--- src/rtl/bin_to_bcd_serial.sv ---
// -----------------------------------------------------------------------------
// bin_to_bcd_serial
//
// Serial double-dabble converter: turns an unsigned binary value into packed
// BCD for the seven-segment display path, one input bit per clock. It also
// reports how many digits are significant, which the display uses for
// leading-zero blanking and for choosing the exponent format.
//
// Ports
//   clk          system clock, everything on the rising edge
//   rst_n        synchronous, active-low reset
//   start        conversion request, only looked at while idle
//   bin          unsigned binary input, captured on the accepted start edge
//   busy         high while a conversion is running
//   done         one-cycle pulse when bcd / digit_count carry a new result
//   bcd          packed BCD, digit 0 (least significant) in bits [3:0]
//   digit_count  number of significant digits, 1..DIGITS (zero reports 1)
//
// Timing: start accepted at edge k, WIDTH shift edges k+1..k+WIDTH, done is
// high in the cycle after edge k+WIDTH. bcd and digit_count only change on
// that final edge, so the display never sees a partial result.
// -----------------------------------------------------------------------------
module bin_to_bcd_serial #(
    parameter int WIDTH  = 30,
    parameter int DIGITS = 10
) (
    input  logic                             clk,
    input  logic                             rst_n,
    input  logic                             start,
    input  logic [WIDTH-1:0]                 bin,
    output logic                             busy,
    output logic                             done,
    output logic [4*DIGITS-1:0]              bcd,
    output logic [$clog2(DIGITS+1)-1:0]      digit_count
);

    localparam int BW  = 4 * DIGITS;          // BCD field width
    localparam int SW  = BW + WIDTH;          // full {bcd, bin} shift register
    localparam int CW  = $clog2(WIDTH + 1);   // bit counter width
    localparam int DCW = $clog2(DIGITS + 1);  // digit_count width

    localparam logic [0:0] ST_IDLE  = 1'b0;
    localparam logic [0:0] ST_SHIFT = 1'b1;

    // The BCD field must be able to hold the largest binary input, i.e.
    // 10^DIGITS > 2^WIDTH - 1. Evaluated with wide arithmetic at elaboration.
    function automatic bit cfg_legal();
        logic [255:0] pow10;
        logic [255:0] max_bin;
        pow10 = 256'd1;
        for (int i = 0; i < DIGITS; i++) begin
            pow10 = pow10 * 256'd10;
        end
        max_bin = (256'd1 << WIDTH) - 256'd1;
        return pow10 > max_bin;
    endfunction

    localparam bit CFG_OK = cfg_legal();

    generate
        if (!CFG_OK) begin : g_bad_cfg
            $error("bin_to_bcd_serial: DIGITS too small for WIDTH (need 10^DIGITS > 2^WIDTH-1)");
        end
    endgenerate

    // -------------------------------------------------------------------------
    // State
    // -------------------------------------------------------------------------
    logic [0:0]       state_reg;
    logic [SW-1:0]    sr_reg;
    logic [CW-1:0]    cnt_reg;
    logic             busy_reg;
    logic             done_reg;
    logic [BW-1:0]    bcd_reg;
    logic [DCW-1:0]   dc_reg;

    // -------------------------------------------------------------------------
    // Datapath: add-3 on every nibble >= 5, then shift left by one
    // -------------------------------------------------------------------------
    logic [BW-1:0]    adj_bcd;
    logic [SW-1:0]    sr_next;
    logic [BW-1:0]    bcd_next;
    logic [DCW-1:0]   dc_next;
    logic [DIGITS-1:0] nib_ok;

    genvar gi;
    generate
        for (gi = 0; gi < DIGITS; gi++) begin : g_nibble
            logic [3:0] nib;
            assign nib = sr_reg[WIDTH + 4*gi +: 4];
            assign adj_bcd[4*gi +: 4] = (nib >= 4'd5) ? (nib + 4'd3) : nib;
            // After add-3 and shift, a nibble that started at 0..9 stays 0..9.
            assign nib_ok[gi] = (sr_next[WIDTH + 4*gi +: 4] <= 4'd9);
        end
    endgenerate

    // The bit shifted out of the top is always 0 for a legal configuration.
    always_comb begin
        sr_next  = {adj_bcd, sr_reg[WIDTH-1:0]} << 1;
        bcd_next = sr_next[SW-1:WIDTH];
    end

    // Significant digit count: position of the highest non-zero nibble + 1,
    // with an all-zero value still showing a single '0'.
    always_comb begin
        dc_next = DCW'(1);
        for (int i = 0; i < DIGITS; i++) begin
            if (bcd_next[4*i +: 4] != 4'd0) begin
                dc_next = DCW'(i + 1);
            end
        end
    end

    // -------------------------------------------------------------------------
    // Control
    // -------------------------------------------------------------------------
    always_ff @(posedge clk) begin
        if (!rst_n) begin
            state_reg <= ST_IDLE;
            sr_reg    <= '0;
            cnt_reg   <= '0;
            busy_reg  <= 1'b0;
            done_reg  <= 1'b0;
            bcd_reg   <= '0;
            dc_reg    <= DCW'(1);
        end else begin
            done_reg <= 1'b0;
            if (state_reg == ST_IDLE) begin
                if (start) begin
                    sr_reg    <= {{BW{1'b0}}, bin};
                    cnt_reg   <= CW'(WIDTH);
                    busy_reg  <= 1'b1;
                    state_reg <= ST_SHIFT;
                end
            end else begin
                sr_reg  <= sr_next;
                cnt_reg <= cnt_reg - CW'(1);
                // Counter reaches zero on this edge: publish the result.
                if (cnt_reg == CW'(1)) begin
                    bcd_reg   <= bcd_next;
                    dc_reg    <= dc_next;
                    done_reg  <= 1'b1;
                    busy_reg  <= 1'b0;
                    state_reg <= ST_IDLE;
                end
            end
        end
    end

    assign busy        = busy_reg;
    assign done        = done_reg;
    assign bcd         = bcd_reg;
    assign digit_count = dc_reg;

    // Every intermediate nibble stays a valid decimal digit.
    a_nibble_range: assert property (
        @(posedge clk) disable iff (!rst_n)
        (state_reg == ST_SHIFT) |-> (&nib_ok)
    );

endmodule

--- config.mk ---
export PLATFORM = ihp-sg13g2
export DESIGN_NAME = bin_to_bcd_serial
export DESIGN_NICKNAME = d
export VERILOG_FILES = /design/src/rtl/bin_to_bcd_serial.sv
export SDC_FILE = /design/constraint.sdc
export NUM_CORES = 1
export LEC_CHECK = 0
export ABC_AREA = 1
export BUFFER_PORTS_ARGS = -buffer_cell sg13g2_buf_2
export CORE_MARGIN = 30
export CORE_UTILIZATION = 45
export CTS_BUF_LIST = sg13g2_buf_4
export CTS_CLUSTER_SIZE = 5
export DETAILED_ROUTE_END_ITERATION = 6
export PLACE_DENSITY = 0.65
export SYNTH_ARGS = -nofsm -noshare
export SYNTH_HDL_FRONTEND = slang
export SYNTH_SLANG_ARGS = --single-unit
--- constraint.sdc ---
create_clock -name clk -period 1.5 [get_ports clk]
set_input_delay 0.075 -clock clk [delete_from_list [all_inputs] [get_ports clk]]
set_output_delay 0.075 -clock clk [all_outputs]
set_load 0.005 [all_outputs]
==> flow_summary.yaml, run 1 <==
synthesis:
  ys_ff_latch: 122
  ys_seq_area_share_pct: 55.7
  yosysTopAreaCellShare_pct: 55.7
  ys_warn_count: 1
  yosysMostFrequentCell: "nand2_1"
  yosys-top-cells-area: "dfrbpq_1 56%, nand2_1 9.1%, a22oi_1 6.3%"
  yosysTopAreaCell: "dfrbpq_1"
  synth_cells: 687
  synth.cell_area_sq_um: 10700
  synthDistinctLibCells: 29
  yosys-top-cells-count: "134 x nand2_1, 122 x dfrbpq_1, 81 x nor2_1"
  avgSynthCellArea_sq_um: 15.6
  synth_top_flop_cell: "dfrbpq_1"
global_route:
  antenna_found_initial: 0
  grt_usage_pct: 6.36
  gr-total-overflow: 0
  grt_pass1_wl_microns: 34100
  grt_start_max_net_pins: 17
  grt_pass1_vias: 5498
sta:
  skew_ns: 0.00902
  rsz0062_at_grt: "false"
  fin_crit_ns: 1.36
  final_max_slew_viol_count: 0
  setup_tns_ns: 0
  drv_fanout: 1
  tightestPinTransition_ns: 0.436
  timing.final.ws_setup_ns: 0.143
  clock.fmax_mhz: 737
  hold_viol_final: 0
  min_period_over_period_pct: 90.5
  setup_violations: 0
  slew_headroom_pct: 82.6
cells_and_area:
  seq_area_sq_um: 5980
  drive_above_1_share_pct: 16.5
  syn2layout_area_growth_pct: 27.9
  largest_register_ffs: 70
  multiInputGateArea_sq_um: 3960
  antenna_cells: 0
  fill_cells: 1295
  nNetsFinal: 1025
route:
  postRouteAntennaNets: 0
  wl_metal3_microns: 9260
  wl_metal2_microns: 11600
  wire_per_inst_microns: 21.6
  dr.pass1.iters: 4
  drtIter0Drc: 208
  routed-wl-metal4_microns: 590
  vias: 5271
  drt-total-wl_microns: 21500
  viasPerCell: 5.29
  drt_drc_violations_left: 0
flow_run:
  max-cap-violations: 0
clocking:
  cts-root-buf: "buf_4"
  htree_num_levels: 5
  clockBufferDepth: 3
  numCtsBuffers: 49
  cts.clk_slew.worst_paths_ns: 0.03
  cts_tree: "done"
  clock_sinks: 122
  clock_latency_ns: 0.39
  cts_resized: 0
critical_path:
  r2r_slack_ns: 0.14
  reg2reg_depth: 9
  crit_fanout: 5
  critPathKind: "flop to flop"
  required_ns: 1.77
  crit_arrival_ns: 1.62
  max_stage_delay_ns: 0.24
  worst_setup_path_end_kind: "flop"
  slowest_stage: "dfrbpq_1"
  crit_top_cell: "nor2_2"
  cp_cell_sequence: "nor2_2, nor2_2, xnor2_1, nand2_2, nor3_2, nand3_1, nor2_2, nor2_1, a21oi_2"
  startpoint_type: "flop"
placement:
  dp_hpwl_microns: 16500
  gp_congestion: 0.513
  portBuffers: 78
  pre_cts_ws_ns: 0.136
hold_path:
  hp-class: "input pin to flop"
  hold_path_depth: 5
floorplan:
  io_pins: 79
  initial_core_util_pct: 46.1
  taps: 0
  die_y_microns: 214
  die_area_sq_um: 46000
  rows: 40
  coreArea_sq_um: 23300
  die_w_microns: 214
power_and_ir_drop:
  powerDensity_nw_per_um2: 503
  ir_drop_uv: 8670
  leakage_nw: 660
outcome:
  violations: "max-fanout violations"
  outcome: "complete, but fails checks"
==> critical path, delay by kind of cell (launching register included) <==
family / cells / cell delay, ns
xor+xnor: 1 / 0.18
flops: 1 / 0.24
simple gates: 7 / 0.77
compound gates: 1 / 0.05
==> repair_timing <==
item	CTS	global route
setup buffers	0	3
endpoints found under the setup margin	0	1
hold endpoints to repair	32	0
hold buffers	33	0
==> report_power, final <==
part           total [mW]  switching, mW  internal [mW]
clock                2.08          0.881           1.20
combinational       0.330          0.196          0.134
sequential           4.50         0.0245           4.47
==> layout make-up <==
type                       count  share of cell area [%]
sequential                   122                    43.6
clock buffer                  49                    5.18
multi-input combinational    448                    28.9
inverter                      80                    3.36
timing repair buffer         169                    12.3
tie                          122                    6.45
clock inverter                 6                   0.238
==> cell usage in the layout, fill, tap and decap left out, drive strengths merged, types with 2 or more instances in the layout <==
| cell | n |
|---|---|
| a21oi | 57 |
| a22oi | 62 |
| buf | 185 |
| dfrbpq | 122 |
| dlygate4sd3 | 33 |
| inv | 86 |
| nand2 | 140 |
| nand2b | 4 |
| nor2 | 93 |
| nor2b | 4 |
| nor3 | 11 |
| nor4 | 2 |
| o21ai | 55 |
| tiehi | 122 |
| xnor2 | 16 |
==> cell families after synthesis <==
kind of cell           share of synthesized area, %
buffers and inverters                          7.27
flip-flops                                     55.7
other                                        0.0677
AND/OR/NAND/NOR                                18.7
AO/OA/AOI/OAI                                  16.1
XOR/XNOR                                       2.17
==> worst paths after layout <==
kind | start | end
worst max-delay path | sr_reg[59] | digit_count[2]
worst min-delay path | start | sr_reg[2]
worst max register to register | sr_reg[59] | digit_count[2]
worst min register to register | bcd[9] | bcd[9]
==> metrics by stage <==
stage / cell area [sq um] / power (mW) / utilization [%] / hold slack, ns / instances
after floorplan: 11600 / 4.71 / - / 0.172 / 808
after global placement: 12400 / 4.81 / 53.3 / 0.260 / 905
after detailed placement: 12400 / 4.81 / 53.3 / 0.267 / 905
after CTS: 13700 / 6.94 / 58.8 / 0.0742 / 993
after global routing: 13700 / 7.16 / 58.9 / 0.108 / 996
final: 13700 / 6.91 / 58.9 / 0.0906 / 996
==> per-layer routing <==
layer | vias to the layer above | track usage, % | part of all wire (%)
Metal1 | 2840 | - | -
Metal2 | 2317 | 16.1 | 54
Metal3 | 114 | 10.0 | 43
Metal4 | 0 | 0 | 2.7
Metal5 | - | 0 | 0
Note: power is estimated with default switching activity, not from simulation.
==> run 2, diff against run 1 <==
- PLACE_DENSITY: 0.65 -> 0.75
==> flow_summary.yaml, run 2 (synthesis results as in run 1) <==
outcome:
  violations: "max-fanout violations"
  outcome: "complete, but fails checks"
critical_path:
  crit_arrival_ns: 1.53
  startpoint_type: "flop"
  path_buf_inv: 4
  max_stage_delay_ns: 0.19
  critPathKind: "flop to flop"
  critPathTopFamily: "simple AND/OR/NAND/NOR gates"
  slowest_stage: "dfrbpq_1"
  crit_fanout: 8
  worst_setup_path_end_kind: "flop"
  required_ns: 1.76
  cp_cell_sequence: "nor2_2, inv_1, nor4_1, nand2_2, inv_1, nor2_1, buf_2, buf_1, nand2_1, o21ai_1"
  crit_top_cell: "inv_1"
sta:
  final_max_slew_viol_count: 0
  slew_headroom_pct: 91.1
  rsz0062_at_grt: "false"
  tightestPinTransition_ns: 0.224
  fin_crit_ns: 1.28
  setup_violations: 0
  hold_slack_ns: 0.0639
  min_period_over_period_pct: 85.1
  clock.fmax_mhz: 783
  skew_ns: 0.0105
  drv_fanout: 1
  setup_tns_ns: 0
  hold_viol_final: 0
global_route:
  grt_usage_pct: 6.17
  grt_pass1_wl_microns: 33200
  antenna_found_initial: 0
  grt_start_max_net_pins: 17
  grt_pass1_vias: 5473
  gr-total-overflow: 0
floorplan:
  initial_core_util_pct: 46.1
  taps: 0
  die_w_microns: 214
  rows: 40
  coreArea_sq_um: 23300
  die_area_sq_um: 46000
  io_pins: 79
  die_y_microns: 214
route:
  drtIter0Drc: 199
  drt-total-wl_microns: 20600
  wl_metal3_microns: 9600
  postRouteAntennaNets: 0
  wl_metal2_microns: 10700
  viasPerCell: 5.22
  routed-wl-metal4_microns: 276
  dr.max_layer_used: "Metal5"
  vias: 5192
  dr.pass1.iters: 4
  wire_per_inst_microns: 20.7
  drt_drc_violations_left: 0
clocking:
  post-cts-setup-buffer-count: 0
  clock_latency_ns: 0.38
  cts_tree: "done"
  cts.clk_slew.worst_paths_ns: 0.04
  postCtsHoldBufs: 33
  clock_sinks: 122
  cts-root-buf: "buf_4"
  cts_resized: 0
  clockBufferDepth: 3
  numCtsBuffers: 49
  htree_num_levels: 5
power_and_ir_drop:
  leakage_nw: 662
  powerDensity_nw_per_um2: 504
  ir_drop_uv: 5790
cells_and_area:
  fin_util_pct: 58.8
  nNetsFinal: 1024
  final_common_cell: "nand2_1"
  final_cell_mix: "134 x nand2_1, 122 x dfrbpq_1, 122 x tiehi"
  antenna_cells: 0
  drive_above_1_share_pct: 16.5
  syn2layout_area_growth_pct: 27.8
  largest_register_ffs: 70
placement:
  gp_congestion: 0.515
  portBuffers: 78
  dp_hpwl_microns: 15700
hold_path:
  hp-class: "input pin to flop"
flow_run:
  max-cap-violations: 0
[run 2: changes by cell type in the layout (fill, tap and decap cells not counted), sizes merged]
cell	before	now
buf	185	184
[run 2: tightest hold or removal path, stage by stage]
cell	delay [ns]
buf_2	0.07
nor2_1	0.05
buf_2	0.12
nor2_1	0.06
[run 2: area by class of cell]
| class | count | area (sq um) |
|---|---|---|
| Sequential cell | 122 | 5980 |
| Timing Repair Buffer | 168 | 1670 |
| Tie cell | 122 | 885 |
| Multi-Input combinational cell | 448 | 3960 |
| Fill cell | 1293 | 9590 |
| Inverter | 80 | 461 |
| Clock buffer | 49 | 711 |
| Clock inverter | 6 | 32.7 |
[run 2: stage by stage]
| step | worst slack [ns] | total power, mW | area, sq um | instances |
|---|---|---|---|---|
| finish | 0.223 | 6.91 | 13700 | 995 |
| global route | 0.0901 | 7.16 | 13700 | 995 |
| CTS | 0.226 | 6.93 | 13700 | 995 |
| detailed placement | 0.236 | 4.81 | 12400 | 907 |
| global placement | 0.278 | 4.81 | 12400 | 907 |
| floorplan | 0.424 | 4.71 | 11600 | 808 |
[run 2: where the power goes]
group          total, mW  switching (mW)  internal, mW
clock network       2.08           0.881          1.20
registers           4.50          0.0257          4.47
logic              0.325           0.192         0.133
[run 2: final timing paths]
kind          endpoint  cells past startpoint  slack (ns)  startpoint
max reg2reg    bcd[11]                     10        0.22  cnt_reg[3]
min          state_reg                      4        0.06       start
min reg2reg    bcd[16]                      2        0.29     bcd[16]
max            bcd[11]                     10        0.22  cnt_reg[3]
[run 2: routing by layer]
layer | global-route usage (%) | up-vias
Metal1 | - | 2835
Metal2 | 14.4 | 2288
Metal3 | 10.6 | 66
Metal4 | 0 | 3
Metal5 | 0 | -
==> run 3, diff against run 2 <==
- clock period: 1.5 -> 1.2 ns (I/O delays scaled with it)
==> flow_summary.yaml, run 3 (synthesis results as in run 1) <==
cells_and_area:
  fill_cells: 1252
  multiInputGateArea_sq_um: 4040
  nNetsFinal: 1070
  layoutNonFillerInstCount: 1041
  final_cell_mix: "127 x nand2_1, 122 x tiehi, 113 x dfrbpq_1"
  drive_above_1_share_pct: 19.7
  largest_register_ffs: 70
  syn2layout_area_growth_pct: 32.5
  antenna_cells: 0
  fin_util_pct: 61.0
  seq_area_sq_um: 5990
  final_common_cell: "nand2_1"
sta:
  fin_crit_ns: 1.19
  final_max_slew_viol_count: 0
  setup_violations: 0
  hold_viol_final: 0
  timing.final.ws_setup_ns: 0.0119
  rsz0062_at_grt: "true"
  drv_fanout: 1
  tightestPinTransition_ns: 0.176
  skew_ns: 0.0122
  min_period_over_period_pct: 99.0
  clock.fmax_mhz: 842
  slew_headroom_pct: 93.0
clocking:
  cts.clk_slew.worst_paths_ns: 0.04
  cts_tree: "done"
  clockBufferDepth: 3
  clock_sinks: 122
  cts-root-buf: "buf_4"
  clock_latency_ns: 0.39
  htree_num_levels: 5
  numCtsBuffers: 49
global_route:
  grt_usage_pct: 6.35
  gr-total-overflow: 0
  grt_pass1_wl_microns: 34000
  antenna_found_initial: 0
  grt_start_max_net_pins: 17
  grt_pass1_vias: 5532
hold_path:
  hp-class: "input pin to flop"
route:
  wl_metal2_microns: 11900
  wire_per_inst_microns: 21.0
  wl_metal3_microns: 9670
  viasPerCell: 5.13
  postRouteAntennaNets: 0
  drt-total-wl_microns: 21900
  drtIter0Drc: 290
  routed-wl-metal4_microns: 320
  vias: 5341
  dr.pass1.iters: 4
  drt_drc_violations_left: 0
critical_path:
  crit_fanout: 3
  critPathKind: "flop to flop"
  required_ns: 1.46
  startpoint_type: "flop"
  worst_setup_path_end_kind: "flop"
  crit_arrival_ns: 1.45
placement:
  portBuffers: 78
  placed_cells: 943
  dp_hpwl_microns: 16300
  pre_cts_ws_ns: -0.0193
  gp_congestion: 0.518
floorplan:
  die_w_microns: 214
  taps: 0
  io_pins: 79
  coreArea_sq_um: 23300
  rows: 40
  initial_core_util_pct: 46.1
  die_y_microns: 214
  die_area_sq_um: 46000
outcome:
  outcome: "complete, but fails checks"
  violations: "max-fanout violations"
power_and_ir_drop:
  leakage_nw: 640
  ir_drop_uv: 7570
  powerDensity_nw_per_um2: 610
flow_run:
  max-cap-violations: 0
-- run 3: through the flow --
step	TNS, ns	power [mW]	hold WS (ns)	cell area, sq um
2_1_floorplan	0	5.89	0.157	11600
3_3_place_gp	0	6.03	0.247	12700
3_5_place_dp	-0.0252	6.04	0.258	12800
4_1_cts	0	8.72	0.0521	14100
5_1_grt	-0.274	8.99	0.0723	14200
6_report	0	8.67	0.0766	14200
-- run 3: timing repair --
| item | 4_1_cts | 5_1_grt |
|---|---|---|
| setup buffers | 1 | 9 |
| hold endpoints to repair | 32 | 0 |
| pin swaps | 0 | 10 |
| setup endpoints to repair | 4 | 61 |
| hold buffers | 33 | 0 |
| gates resized for setup | 2 | 29 |
-- run 3: worst max-delay path, stage by stage, from the launching register on --
cell	delay [ns]
dfrbpq_2	0.20
nor2_2	0.09
nor2b_2	0.06
inv_4	0.03
nand2_2	0.06
xnor2_1	0.13
nor3_2	0.14
nand3_1	0.10
buf_4	0.10
nor2_2	0.07
nor2_2	0.04
a21oi_2	0.05
-- run 3: routing by layer --
metal | vias up | share of wire (%) | track usage [%]
Metal1 | 2932 | - | -
Metal2 | 2345 | 54 | 15.7
Metal3 | 64 | 44 | 10.3
Metal4 | 0 | 1.5 | 0
Metal5 | - | 0 | 0
-- run 3: final cells by class --
cell class	count	area share, %
timing repair buffer	214	14.7
tie	122	6.23
clock inverter	6	0.230
multi-input combinational	448	28.4
sequential	122	42.2
clock buffer	49	5.00
inverter	80	3.24
-- run 3: final timing paths --
path | startpoint | to | slack, ns | depth (start not counted)
min reg2reg | bcd[11] | bcd[11] | 0.29 | 2
min | start | busy | 0.08 | 6
max reg2reg | sr_reg[63] | digit_count[2] | 0.01 | 11
max | sr_reg[63] | digit_count[2] | 0.01 | 11
-- run 3: power breakdown --
| part | total [mW] | internal (mW) | switching [mW] |
|---|---|---|---|
| registers | 5.63 | 5.59 | 0.0331 |
| logic | 0.432 | 0.182 | 0.250 |
| clock network | 2.61 | 1.50 | 1.11 |
| total | 8.67 | 7.27 | 1.39 |
